**src/rtl/seq_subt_pkg.sv**
```systemverilog
`default_nettype none
// ============================================================================
//  Module      : seq_subt_pkg
//  Description : Shared types and default constants for the sequential
//                chunked subtractor (FSM state encoding, default sizes).
//  Revision    : 1.0 - initial release
// ============================================================================
package seq_subt_pkg;

  // Default operand width and bits processed per clock
  localparam int DEF_WIDTH = 16;
  localparam int DEF_CHUNK = 4;

  // Controller states, fixed 2-bit encoding
  typedef enum logic [1:0] {
    ST_IDLE = 2'd0,
    ST_RUN  = 2'd1,
    ST_DONE = 2'd2
  } state_t;

endpackage : seq_subt_pkg
`default_nettype wire

```
**src/rtl/subt_chunk.sv**
```systemverilog
`default_nettype none
// ============================================================================
//  Module      : subt_chunk
//  Description : Combinational ripple-borrow subtractor slice,
//                d = a - b - bin over CHUNK bits, with borrow-out.
//  Revision    : 1.0 - initial release
// ============================================================================
module subt_chunk #(
  parameter int CHUNK = 4
) (
  input  logic [CHUNK-1:0] a,
  input  logic [CHUNK-1:0] b,
  input  logic             bin,
  output logic [CHUNK-1:0] d,
  output logic             bout
);

  // Borrow chain: w_brw[i] is the borrow into bit i
  logic [CHUNK:0] w_brw;

  assign w_brw[0] = bin;

  for (genvar i = 0; i < CHUNK; i++) begin : g_bit
    // Full-subtractor cell: borrow when a < b + borrow-in at this bit
    assign d[i]         = a[i] ^ b[i] ^ w_brw[i];
    assign w_brw[i + 1] = (~a[i] & b[i]) | (~(a[i] ^ b[i]) & w_brw[i]);
  end

  assign bout = w_brw[CHUNK];

endmodule : subt_chunk
`default_nettype wire

```
**src/rtl/seq_subt.sv**
```systemverilog
`default_nettype none
// ============================================================================
//  Module      : seq_subt
//  Description : Multi-cycle subtractor d = a - b - bin, CHUNK bits per clock
//                with a registered borrow between chunks. start/busy/done
//                handshake; registered d, bout, ovf and zero flags.
//  Revision    : 1.0 - initial release
// ============================================================================
module seq_subt
  import seq_subt_pkg::*;
#(
  parameter int WIDTH = DEF_WIDTH,
  parameter int CHUNK = DEF_CHUNK
) (
  input  logic             clk,
  input  logic             rst,
  input  logic             start,
  input  logic [WIDTH-1:0] a,
  input  logic [WIDTH-1:0] b,
  input  logic             bin,
  output logic             busy,
  output logic             done,
  output logic [WIDTH-1:0] d,
  output logic             bout,
  output logic             ovf,
  output logic             zero
);

  localparam int NCHUNK = WIDTH / CHUNK;
  localparam int IDXW   = (NCHUNK > 1) ? $clog2(NCHUNK) : 1;
  localparam logic [IDXW-1:0] C_LAST = IDXW'(NCHUNK - 1);

  state_t           r_state;
  state_t           w_state_nxt;
  logic [WIDTH-1:0] r_a;
  logic [WIDTH-1:0] r_b;
  logic             r_asgn;
  logic             r_bsgn;
  logic             r_brw;
  logic [IDXW-1:0]  r_idx;
  logic             w_accept;
  logic             w_last;
  logic             w_run;
  logic [CHUNK-1:0] w_cd;
  logic             w_cb;
  logic [WIDTH-1:0] w_dnew;

  // Operands are shifted down each cycle, so the active chunk is always the
  // low CHUNK bits of the latched operands.
  subt_chunk #(
    .CHUNK (CHUNK)
  ) u_chunk (
    .a    (r_a[CHUNK-1:0]),
    .b    (r_b[CHUNK-1:0]),
    .bin  (r_brw),
    .d    (w_cd),
    .bout (w_cb)
  );

  assign w_run    = (r_state == ST_RUN);
  assign w_accept = start && ((r_state == ST_IDLE) || (r_state == ST_DONE));
  assign w_last   = (r_idx == C_LAST);

  // The difference shadow fills from the top as chunks complete; the full
  // word is only copied to d on the final chunk.
  if (NCHUNK > 1) begin : g_multi
    logic [WIDTH-CHUNK-1:0] r_dsh;

    assign w_dnew = {w_cd, r_dsh};

    // Shadow register collects completed chunks, never visible on d
    always_ff @(posedge clk) begin
      if (rst) begin
        r_dsh <= '0;
      end else if (w_run) begin
        r_dsh <= w_dnew[WIDTH-1:CHUNK];
      end
    end
  end else begin : g_single
    assign w_dnew = w_cd;
  end

  // State register
  always_ff @(posedge clk) begin
    if (rst) begin
      r_state <= ST_IDLE;
    end else begin
      r_state <= w_state_nxt;
    end
  end

  // Next-state logic and handshake outputs
  always_comb begin
    w_state_nxt = r_state;
    busy        = 1'b0;
    done        = 1'b0;
    unique case (r_state)
      ST_IDLE: begin
        if (start) w_state_nxt = ST_RUN;
      end
      ST_RUN: begin
        busy = 1'b1;
        if (w_last) w_state_nxt = ST_DONE;
      end
      ST_DONE: begin
        done        = 1'b1;
        w_state_nxt = start ? ST_RUN : ST_IDLE;
      end
      default: w_state_nxt = ST_IDLE;
    endcase
  end

  // Operand latch, chunk sequencing, borrow register and result registers
  always_ff @(posedge clk) begin
    if (rst) begin
      r_a    <= '0;
      r_b    <= '0;
      r_asgn <= 1'b0;
      r_bsgn <= 1'b0;
      r_brw  <= 1'b0;
      r_idx  <= '0;
      d      <= '0;
      bout   <= 1'b0;
      ovf    <= 1'b0;
      zero   <= 1'b0;
    end else if (w_accept) begin
      r_a    <= a;
      r_b    <= b;
      r_asgn <= a[WIDTH-1];
      r_bsgn <= b[WIDTH-1];
      r_brw  <= bin;
      r_idx  <= '0;
    end else if (w_run) begin
      r_a   <= r_a >> CHUNK;
      r_b   <= r_b >> CHUNK;
      r_brw <= w_cb;
      if (w_last) begin
        r_idx <= '0;
        d     <= w_dnew;
        bout  <= w_cb;
        ovf   <= (r_asgn != r_bsgn) && (w_dnew[WIDTH-1] != r_asgn);
        zero  <= (w_dnew == '0);
      end else begin
        r_idx <= r_idx + IDXW'(1);
      end
    end
  end

endmodule : seq_subt
`default_nettype wire

```
**config.mk**
```make
export PLATFORM = ihp-sg13g2
export DESIGN_NAME = seq_subt
export DESIGN_NICKNAME = d
export VERILOG_FILES = /design/src/rtl/seq_subt_pkg.sv /design/src/rtl/subt_chunk.sv /design/src/rtl/seq_subt.sv
export SDC_FILE = /design/constraint.sdc
export NUM_CORES = 1
export LEC_CHECK = 0
export BUFFER_PORTS_ARGS = -buffer_cell sg13g2_buf_2
export CAP_MARGIN = 20
export CORE_AREA = 30 30 153 156
export DETAILED_ROUTE_END_ITERATION = 10
export DIE_AREA = 0 0 183 186
export GPL_TIMING_DRIVEN = 0
export SLEW_MARGIN = 25
export SYNTH_ARGS = -nofsm -noshare
export SYNTH_HDL_FRONTEND = slang
export SYNTH_SLANG_ARGS = --single-unit
```
**constraint.sdc**
```tcl
create_clock -name clk -period 1.94 [get_ports clk]
set_clock_uncertainty 0.15 [all_clocks]
set_input_delay 0.097 -clock clk [delete_from_list [all_inputs] [get_ports clk]]
set_output_delay 0.097 -clock clk [all_outputs]
set_load 0.02 [all_outputs]
```
**ihp-sg13g2_excerpts/config.mk**
```make
# Some lines of ihp-sg13g2/config.mk
# A value set with ?= is a default, which the design's own settings replace.
export DONT_USE_CELLS += \
sg13g2_lgcp_1 \
sg13g2_sighold \
sg13g2_slgcp_1 \
sg13g2_dfrbp_2
export IO_PLACER_V ?= Metal2
export IO_PLACER_H ?= Metal3
export CORE_MARGIN ?= 17.5
export PLACE_DENSITY ?= 0.65
export MIN_ROUTING_LAYER    ?= Metal2
export MAX_ROUTING_LAYER    ?= Metal5
```
**ihp-sg13g2_excerpts/tech.lef**
```lef
# Some lines of ihp-sg13g2/lef/sg13g2_tech.lef
LAYER Metal2
  TYPE ROUTING ;
  DIRECTION VERTICAL ;
  PITCH 0.48 ;
  WIDTH 0.20 ;
END Metal2
LAYER Metal3
  TYPE ROUTING ;
  DIRECTION HORIZONTAL ;
  PITCH 0.42 ;
  WIDTH 0.20 ;
END Metal3
LAYER Metal4
  TYPE ROUTING ;
  DIRECTION VERTICAL ;
  PITCH 0.48 ;
  WIDTH 0.20 ;
END Metal4
LAYER Metal5
  TYPE ROUTING ;
  DIRECTION HORIZONTAL ;
  PITCH 0.42 ;
  WIDTH 0.20 ;
END Metal5
# Some lines of ihp-sg13g2/lef/sg13g2_stdcell.lef
SITE CoreSite
  CLASS CORE ;
  SIZE 0.48 BY 3.78 ;
END CoreSite
```
**ihp-sg13g2_excerpts/setRC.tcl**
```tcl
# Some lines of ihp-sg13g2/setRC.tcl
# Resistance in kohm and capacitance in pF, per um of wire. Final timing uses extracted values instead.
set_layer_rc -layer Metal2 -resistance 2.53519E-03 -capacitance 1.69121E-04
set_layer_rc -layer Metal3 -resistance 1.54329E-03 -capacitance 1.82832E-04
set_layer_rc -layer Metal4 -resistance 6.31424E-04 -capacitance 1.66454E-04
set_layer_rc -layer Metal5 -resistance 6.84051E-04 -capacitance 8.57431E-05
set_wire_rc -signal -resistance 2.07259E-03 -capacitance 1.73072E-04
set_wire_rc -clock -resistance 2.48603E-03 -capacitance 1.44812E-04
```
**ihp-sg13g2_excerpts/cells.lib**
```liberty
/* Parts of the Liberty data used for synthesis and timing (excerpt, values as in the source).
   Cells: for some kinds of gate, the type with the most total area after synthesis. Some cells of
   the worst setup path after synthesis are included. Delay tables are given for some arcs of that
   path. Everything else is left out. */
/* ihp-sg13g2/lib/sg13g2_stdcell_typ_1p20V_25C.lib */
library (sg13g2_stdcell_typ_1p20V_25C) {
  delay_model : table_lookup;
  capacitive_load_unit (1,pf);
  leakage_power_unit : "1pW";
  time_unit : "1ns";
  voltage_unit : "1V";
  nom_temperature : 25;
  nom_voltage : 1.2;
  operating_conditions (sg13g2_stdcell_typ_1p20V_25C) {
    process : 1;
    temperature : 25;
    voltage : 1.2;
  }
  lu_table_template (TIMING_DELAY_7x7ds1) {
    variable_1 : input_net_transition;
    variable_2 : total_output_net_capacitance;
  }
  cell (sg13g2_a21oi_1) {
    area : 9.072;
    cell_leakage_power : 114.477;
    pin (Y) {
      direction : "output";
      function : "!((A1*A2)+B1)";
      timing () {
        related_pin : "A2";
        timing_sense : negative_unate;
        timing_type : combinational;
        cell_rise (TIMING_DELAY_7x7ds1) {
          index_1 ("0.0186, 0.0966, 0.174, 0.3294, 0.6408, 1.263, 2.5074");
          index_2 ("0.001, 0.0234, 0.039, 0.0648, 0.108, 0.18, 0.3");
          values ( \
            "0.0549455, 0.186451, 0.276798, 0.42621, 0.675843, 1.09195, 1.7847", \
            "0.0831245, 0.219637, 0.310125, 0.459486, 0.709508, 1.12567, 1.81979", \
            "0.100136, 0.247476, 0.338835, 0.488364, 0.738427, 1.15533, 1.84734", \
            "0.12236, 0.296557, 0.393826, 0.546295, 0.796906, 1.21322, 1.90683", \
            "0.149599, 0.375366, 0.487611, 0.654506, 0.914106, 1.33362, 2.02739", \
            "0.180584, 0.486707, 0.627909, 0.826543, 1.11728, 1.56075, 2.26428", \
            "0.221985, 0.635455, 0.826465, 1.08257, 1.43728, 1.94731, 2.70578" \
          );
        }
      }
    }
    pin (A1) {
      direction : "input";
      capacitance : 0.00301392;
    }
    pin (A2) {
      direction : "input";
      capacitance : 0.00304949;
    }
    pin (B1) {
      direction : "input";
      capacitance : 0.00287829;
    }
  }
  cell (sg13g2_buf_1) {
    area : 7.2576;
    cell_leakage_power : 110.317;
    pin (X) {
      direction : "output";
      function : "A";
    }
    pin (A) {
      direction : "input";
      capacitance : 0.00226339;
    }
  }
  cell (sg13g2_dfrbpq_1) {
    area : 48.9888;
    cell_leakage_power : 510.516;
    pin (Q) {
      direction : "output";
      function : "IQ";
      timing () {
        related_pin : "CLK";
        timing_sense : non_unate;
        timing_type : rising_edge;
        cell_fall (TIMING_DELAY_7x7ds1) {
          index_1 ("0.0186, 0.0966, 0.174, 0.3294, 0.6408, 1.263, 2.5074");
          index_2 ("0.001, 0.0234, 0.039, 0.0648, 0.108, 0.18, 0.3");
          values ( \
            "0.154285, 0.209118, 0.243731, 0.300859, 0.396453, 0.555453, 0.820278", \
            "0.191894, 0.246853, 0.281603, 0.338701, 0.434144, 0.593605, 0.857955", \
            "0.217177, 0.272107, 0.306819, 0.363899, 0.459339, 0.618299, 0.883161", \
            "0.253708, 0.308658, 0.343414, 0.400468, 0.495945, 0.654813, 0.919667", \
            "0.304544, 0.359502, 0.394272, 0.451322, 0.546755, 0.705678, 0.97054", \
            "0.373717, 0.428682, 0.463415, 0.520528, 0.615938, 0.774976, 1.03977", \
            "0.460282, 0.51517, 0.549932, 0.607023, 0.702482, 0.861511, 1.12629" \
          );
        }
      }
    }
    pin (CLK) {
      direction : "input";
      capacitance : 0.00276968;
    }
    pin (D) {
      direction : "input";
      capacitance : 0.00141962;
    }
    pin (RESET_B) {
      direction : "input";
      capacitance : 0.00508666;
    }
    ff (IQ,IQN) {
      clear : "RESET_B'";
      clocked_on : "CLK";
      next_state : "D";
    }
  }
  cell (sg13g2_nand2_1) {
    area : 7.2576;
    cell_leakage_power : 81.2456;
    pin (Y) {
      direction : "output";
      function : "!(A*B)";
    }
    pin (A) {
      direction : "input";
      capacitance : 0.00288593;
    }
    pin (B) {
      direction : "input";
      capacitance : 0.00297812;
    }
  }
  cell (sg13g2_nand2b_1) {
    area : 9.072;
    pin (Y) {
      direction : "output";
      function : "!(!A_N*B)";
      timing () {
        related_pin : "A_N";
        timing_sense : positive_unate;
        timing_type : combinational;
        cell_fall (TIMING_DELAY_7x7ds1) {
          index_1 ("0.0186, 0.0966, 0.174, 0.3294, 0.6408, 1.263, 2.5074");
          index_2 ("0.001, 0.0234, 0.039, 0.0648, 0.108, 0.18, 0.3");
          values ( \
            "0.0626503, 0.158686, 0.222765, 0.32854, 0.505194, 0.799829, 1.29049", \
            "0.0948581, 0.191487, 0.25572, 0.361616, 0.538731, 0.83314, 1.32399", \
            "0.11484, 0.211766, 0.276001, 0.381948, 0.558875, 0.853438, 1.34449", \
            "0.142651, 0.240671, 0.305152, 0.411212, 0.588038, 0.882696, 1.37386", \
            "0.179495, 0.280579, 0.34457, 0.450354, 0.627321, 0.922105, 1.41301", \
            "0.224471, 0.333789, 0.397423, 0.502937, 0.67897, 0.973889, 1.46451", \
            "0.27708, 0.403655, 0.467955, 0.573956, 0.750569, 1.04411, 1.53455" \
          );
        }
      }
    }
    pin (A_N) {
      direction : "input";
      capacitance : 0.00224218;
    }
    pin (B) {
      direction : "input";
      capacitance : 0.00302537;
    }
  }
}
```
* Yosys cells after proc, flatten, opt, wreduce, memory -nomap -nowiden *
Index checks and enable logic that the tools add are counted.

storage, ports and cells
  register bits after elaboration = 70
  bits in latches = 0
  memory bits (writable) = 0
  memory bits (read-only) = 0
  input bits = 36
  word-level logic and storage cells = 71
  memories kept = 0

cells by class
  $add $sub $neg = 1
  multiply operators = 0
  divide/modulo/power cells = 0
  order comparisons = 0
  equal/unequal tests = 7
  shifts and indexed selects = 0
  mux-type cells = 13
  bitwise operators = 29
  reduce and logical (&&, ||, !) cells = 9

operator list
  kind                                            count
  2-to-1 mux 16 bit                               4
  zero test 16 bit                                1
  inverter 1 bit                                  9
  bitwise AND 1 bit                               8
  bitwise XOR 1 bit                               8
  2-to-1 mux 2 bit                                3
  one-hot mux 2 bit (3 select lines)              1
  2-to-1 mux 1 bit                                5
  == test 2 bit (second input constant)           2
  inequality test 2 bit (second input constant)   2
  bitwise OR 1 bit                                4
  AND reduction 3 bit                             1
  adder 2 x 1 -> 2 bit (second input constant)    1
  == test 2 x 1 -> 1 bit (second input constant)  1
  logical AND 1 bit                               2
  zero test 2 bit                                 1
  inequality test 1 bit                           2
  AND reduction 2 bit                             1
  nonzero test 2 bit                              1
  OR reduction 2 bit                              1
  logical OR 1 bit                                1

* Longest topological paths before layout *
  depth after elaboration = 12
  gate-level depth with buffers = 7
  mapped depth without buffers = 6

* Cells and area by module *
Synthesis repeated with hierarchy kept, for this count alone.

unflattened totals
  cells, all modules = 353
  area, all modules = 6097.6 um^2

by module, submodules not included
  module      times used  cells an instance  area an instance (um^2)  seq. area each (um^2)
  seq_subt    1           328                5838.2                   3429.2
  subt_chunk  1           25                 259.5                    0.0

* Worst setup path before layout *
Ideal clock, no wire load.

  path type = register -> register
  start = reg r_brw
  end = reg ovf
  library setup time = 0.124 ns
  arrival time = 1.150 ns
  data required time = 1.666 ns
  path slack = 0.516 ns
  stages on the path, launching flop included = 7
  buffers on the path = 0
  period minus slack after synthesis = 1.424 ns
  path through = dfrbpq_1 nand2b_1 a221oi_1 mux2_2 nor3_2 mux2_1 a21oi_1

on the way
  cells in the longest elaborated chain, start to end = 9

RTL lines
  element                   RTL line          source
  start: declaration        seq_subt.sv:39    logic r_brw;
  start signal: assignment  seq_subt.sv:131   r_brw <= bin;
  start signal: assignment  seq_subt.sv:136   r_brw <= w_cb;
  bitwise AND 1 bit         subt_chunk.sv:26  assign w_brw[i + 1] = (~a[i] & b[i]) | (~(a[i] ^ b[i]) & w_brw[i]);
  bitwise OR 1 bit          subt_chunk.sv:26
  bitwise AND 1 bit         subt_chunk.sv:26
  bitwise OR 1 bit          subt_chunk.sv:26
  bitwise AND 1 bit         subt_chunk.sv:26
  bitwise OR 1 bit          subt_chunk.sv:26
  bitwise XOR 1 bit         subt_chunk.sv:25  assign d[i] = a[i] ^ b[i] ^ w_brw[i];
  inequality test 1 bit     seq_subt.sv:141   ovf <= (r_asgn != r_bsgn) && (w_dnew[WIDTH-1] != r_asgn);
  logical AND 1 bit         seq_subt.sv:141
  end signal: assignment    seq_subt.sv:141
  end: declaration          seq_subt.sv:25    output logic ovf,

Every way passes these cells.
A chain may end at the register's enable or synchronous reset.

* Worst setup path in the final report *
  start = reg r_a[0]
  end = reg ovf

on the way
  cells in the longest elaborated chain, start to end = 11
  elaborated cells between the ends (all ways) = 13
  classes of those cells = eq/ne: 1; bitwise: 11; reduce/logical: 1

RTL lines
  element                    RTL line          source
  start: declaration         seq_subt.sv:35    logic [WIDTH-1:0] r_a;
  start signal: assignment   seq_subt.sv:134   r_a <= r_a >> CHUNK;
  bitwise XOR 1 bit          subt_chunk.sv:26
  inverter 1 bit             subt_chunk.sv:26
  bitwise AND 1 bit          subt_chunk.sv:26
  bitwise OR 1 bit (*)       subt_chunk.sv:26
  bitwise AND 1 bit (*)      subt_chunk.sv:26
  bitwise OR 1 bit (*)       subt_chunk.sv:26
  bitwise AND 1 bit (*)      subt_chunk.sv:26
  bitwise OR 1 bit (*)       subt_chunk.sv:26
  bitwise XOR 1 bit (*)      subt_chunk.sv:25
  inequality test 1 bit (*)  seq_subt.sv:141
  logical AND 1 bit (*)      seq_subt.sv:141

Mark *: on every way between the ends. The rest lies on a longest branch, timed or not.

* Use of the excerpt's cells after synthesis *
instances and area
  library cell      count  area (um^2)
  dfrbpq_1          70     3429.2
  nand2_1           85     616.9
  a21oi_1           61     553.4
  buf_1             19     137.9
  nand2b_1          11     99.8
  other types (24)  96     1020.3
  total             342    5857.5

* Slew, load and delay along the worst setup path after synthesis *
Ideal clock, no wire load.

launch
  path type = register -> register
  clock arrival at the launching flip-flop = 0.0000 ns

arcs
  library cell  timing arc  edge in and out  input slew (ns)  fanout  load (pF)  arc delay (ns)  output arrival (ns)
  dfrbpq_1      CLK -> Q    rise -> fall     0.0000           4       0.0125     0.1734          0.1734
  nand2b_1      A_N -> Y    fall -> fall     0.0474           2       0.0059     0.0957          0.2691
  a221oi_1      B1 -> Y     fall -> rise     0.0533           4       0.0170     0.2521          0.5212
  mux2_2        S -> X      rise -> fall     0.2789           1       0.0058     0.2435          0.7647
  nor3_2        B -> Y      fall -> rise     0.0410           4       0.0148     0.1338          0.8985
  mux2_1        S -> X      rise -> fall     0.1348           1       0.0030     0.1884          1.0869
  a21oi_1       A2 -> Y     fall -> rise     0.0356           1       0.0014     0.0635          1.1504

end of the path
  arrival time = 1.1504 ns
  data required time = 1.6662 ns
  path slack = 0.5159 ns

==> flow_summary_export.csv <==
group,metric,value,unit
power,netSwitchingFraction,17.7,%
setup_path,r2r_start,"r_a[0]",
timing,relSlewSlack,85.0,%
clock_network,clock_path_buffers,2,
floorplanning,ios,57,
timing,grt_setup_unrepaired,"false",
finish,diodes,0,
timing,layout_min_cycle_time,1.72,ns
grt,grt_max_degree,17,
drt,drt_iter0_drc,86,
timing,drv_fanout,1,
power,combPwrFrac,8.9,%
grt,grt_pass1_wl,20200,um
setup_path,critPathRequiredTime,1.99,ns
clock_network,clk_pin_slew,0.03,ns
floorplanning,die_area,34000,sq um
drt,ant_nets,0,
setup_path,critPathArrivalTime,1.77,ns
synth,netlist_instances,342,
grt,antenna_found_initial,0,
power,p_leak,495,nW
synth,synth_flop_cell,"dfrbpq_1",
floorplanning,die_h,186,um
setup_path,criticalPathCategory,"reg -> reg",
synth,synth-seq-area-share,58.5,%
run_status,outcome,"finished, violations left",
grt,grt.overflow.total,0,
timing,fin_ws,0.225,ns
job,maxCapViolations,0,
finish,final_common_cell,"nand2_1",
synth,ys_top_cells_by_area,"dfrbpq_1 59%, nand2_1 11%, a21oi_1 9.4%",
placed_design,dp_slack,0.246,ns
drt,wire_per_inst,23.6,um
power,total_power,3.41,mW
synth,ys_ff_latch,70,
placed_design,hpwl,10100,um
placed_design,dpl.cell_count,489,
finish,fin_area,8030,sq um
drt,vias,2917,
setup_path,r2r_setup_slack,0.22,ns
floorplanning,core-area,15300,sq um
power,p_int,2.80,mW
finish,mostFrequentLayoutCells,"85 x nand2_1, 70 x dfrbpq_1, 70 x tiehi, 61 x a21oi_1, 60 x buf_2",
synth,synth_cell_types,29,
clock_network,cts_tree,"built",
finish,drive_gt1_share,14.7,%
power,irDropWorstVdd,5360,uV
synth,syn_area,5860,sq um
clock_network,cts-buffers-inserted,17,
grt,grt_pass1_vias,3072,
drt,viasPerCell,5.30,
power,clockPowerShare,30.7,%
synth,synth_top_area_share,58.5,%
timing,fin_crit_sh,88.4,%
synth,yosysWarnings,1,
drt,drc,0,
run_status,violations,"fanout limit",
power,powerDensity,425,nW/um^2
clock_network,cts_resized,0,
placed_design,port-buffer-count,56,
finish,nets,578,
drt,wirelength,13000,um
timing,holdWs,0.0454,ns
setup_path,start_kind,"flop",
synth,synth_largest_area_cell,"dfrbpq_1",
timing,hold_viol,0,
placed_design,dpl_cell_area,7030,sq um
worst_hold_path,hp-start,"start",
floorplanning,rows,33,
setup_path,cp-startpoint,"r_a[0]",
floorplanning,initial_core_util,38.4,%
timing,setup-tns-final,0,ns
placed_design,place_congestion,0.509,
floorplanning,die_w,183,um
clock_network,htreeDepth,4,
power,power_frac_seq,60.4,%
timing,setup_viol,0,
finish,finalCoreUtilization,52.6,%
clock_network,clock_latency,0.33,ns
synth,avgSynthCellArea,17.1,sq um
timing,max_slew.worst_pin.slew,0.375,ns
drt,firstDrtPassIters,7,
setup_path,end_kind,"flop",
clock_network,cts.sinks,70,
finish,post_layout_nonfiller_instances,550,
timing,fmax,0.583,GHz
floorplanning,tapCellCount,0,
worst_hold_path,hp-class,"in -> reg",
power,p_switching,0.605,mW
finish,area_delta_synth_final,37.0,%
clock_network,cts_root_buf,"buf_4",
grt,grt_usage,5.34,%
setup_path,crit_fanout,4,
timing,finalMaxSlewViolations,0,
path summary, 6_finish.rpt:
check,endpoint,depth (start not counted)
max,ovf,6
min,r_b[7],5
max reg2reg,ovf,6
min reg2reg,d[7],2
power groups by stage:
stage / logic [mW] / registers, mW / clock network [mW]
floorplan: 0.170 / 2.07 / 0
global placement: 0.239 / 2.08 / 0
detailed placement: 0.258 / 2.08 / 0
CTS: 0.301 / 2.06 / 1.08
global route: 0.334 / 2.06 / 1.13
finish: 0.303 / 2.06 / 1.05
layer usage:
| metal | vias up | wire length (um) | global-route usage, % |
|---|---|---|---|
| Metal1 | 1581 | - | - |
| Metal2 | 1299 | 7080 | 13.7 |
| Metal3 | 37 | 5530 | 8.26 |
| Metal4 | 0 | 342 | 0 |
| Metal5 | - | 0 | 0 |
kinds of logic after synthesis:
kind of cell	Yosys count	synth area share, %
and+or+nand+nor	129	17.6
AOI/OAI and AO/OA	104	17.6
DFF	70	58.5
buffers and inverters	28	3.44
xor gates and xnor gates	7	1.73
muxes	3	0.960
other	1	0.124
sequential cells by signal, summed over array words and instances (netlist names):
name	count
r_asgn	1
r_bsgn	1
r_b	16
g_multi.r_dsh	12
bout	1
d	16
r_state	2
zero	1
ovf	1
r_a	16
r_brw	1
r_idx	2
cells in the mapped netlist, types with 4 or more instances:
| library cell | number |
|---|---|
| nand2_1 | 85 |
| a21o_1 | 4 |
| inv_1 | 5 |
| buf_2 | 4 |
| buf_1 | 19 |
| o21ai_1 | 5 |
| a22oi_1 | 31 |
| dfrbpq_1 | 70 |
| xnor2_1 | 6 |
| nor2_1 | 14 |
| a21oi_1 | 61 |
| nand2b_1 | 11 |
area by class of cell:
class | instances | area (sq um)
buffer | 23 | 174
fill | 867 | 7240
tie | 70 | 508
sequential | 70 | 3430
clock inverter | 10 | 54.4
multi-input combinational | 243 | 2220
clock buffer | 17 | 392
timing repair buffer | 112 | 1220
inverter | 5 | 27.2
critical path: stages (launching register included):
cell	delay, ns
dfrbpq_1	0.24
nand2b_1	0.11
a221oi_1	0.34
mux2_2	0.26
nor3_2	0.20
mux2_1	0.21
a21oi_1	0.08
timing repair:
item	in CTS	in global routing
endpoints found under the hold margin	45	0
hold buffers	34	0
setup buffers	0	0
Note: power is estimated with default switching activity, not from simulation.
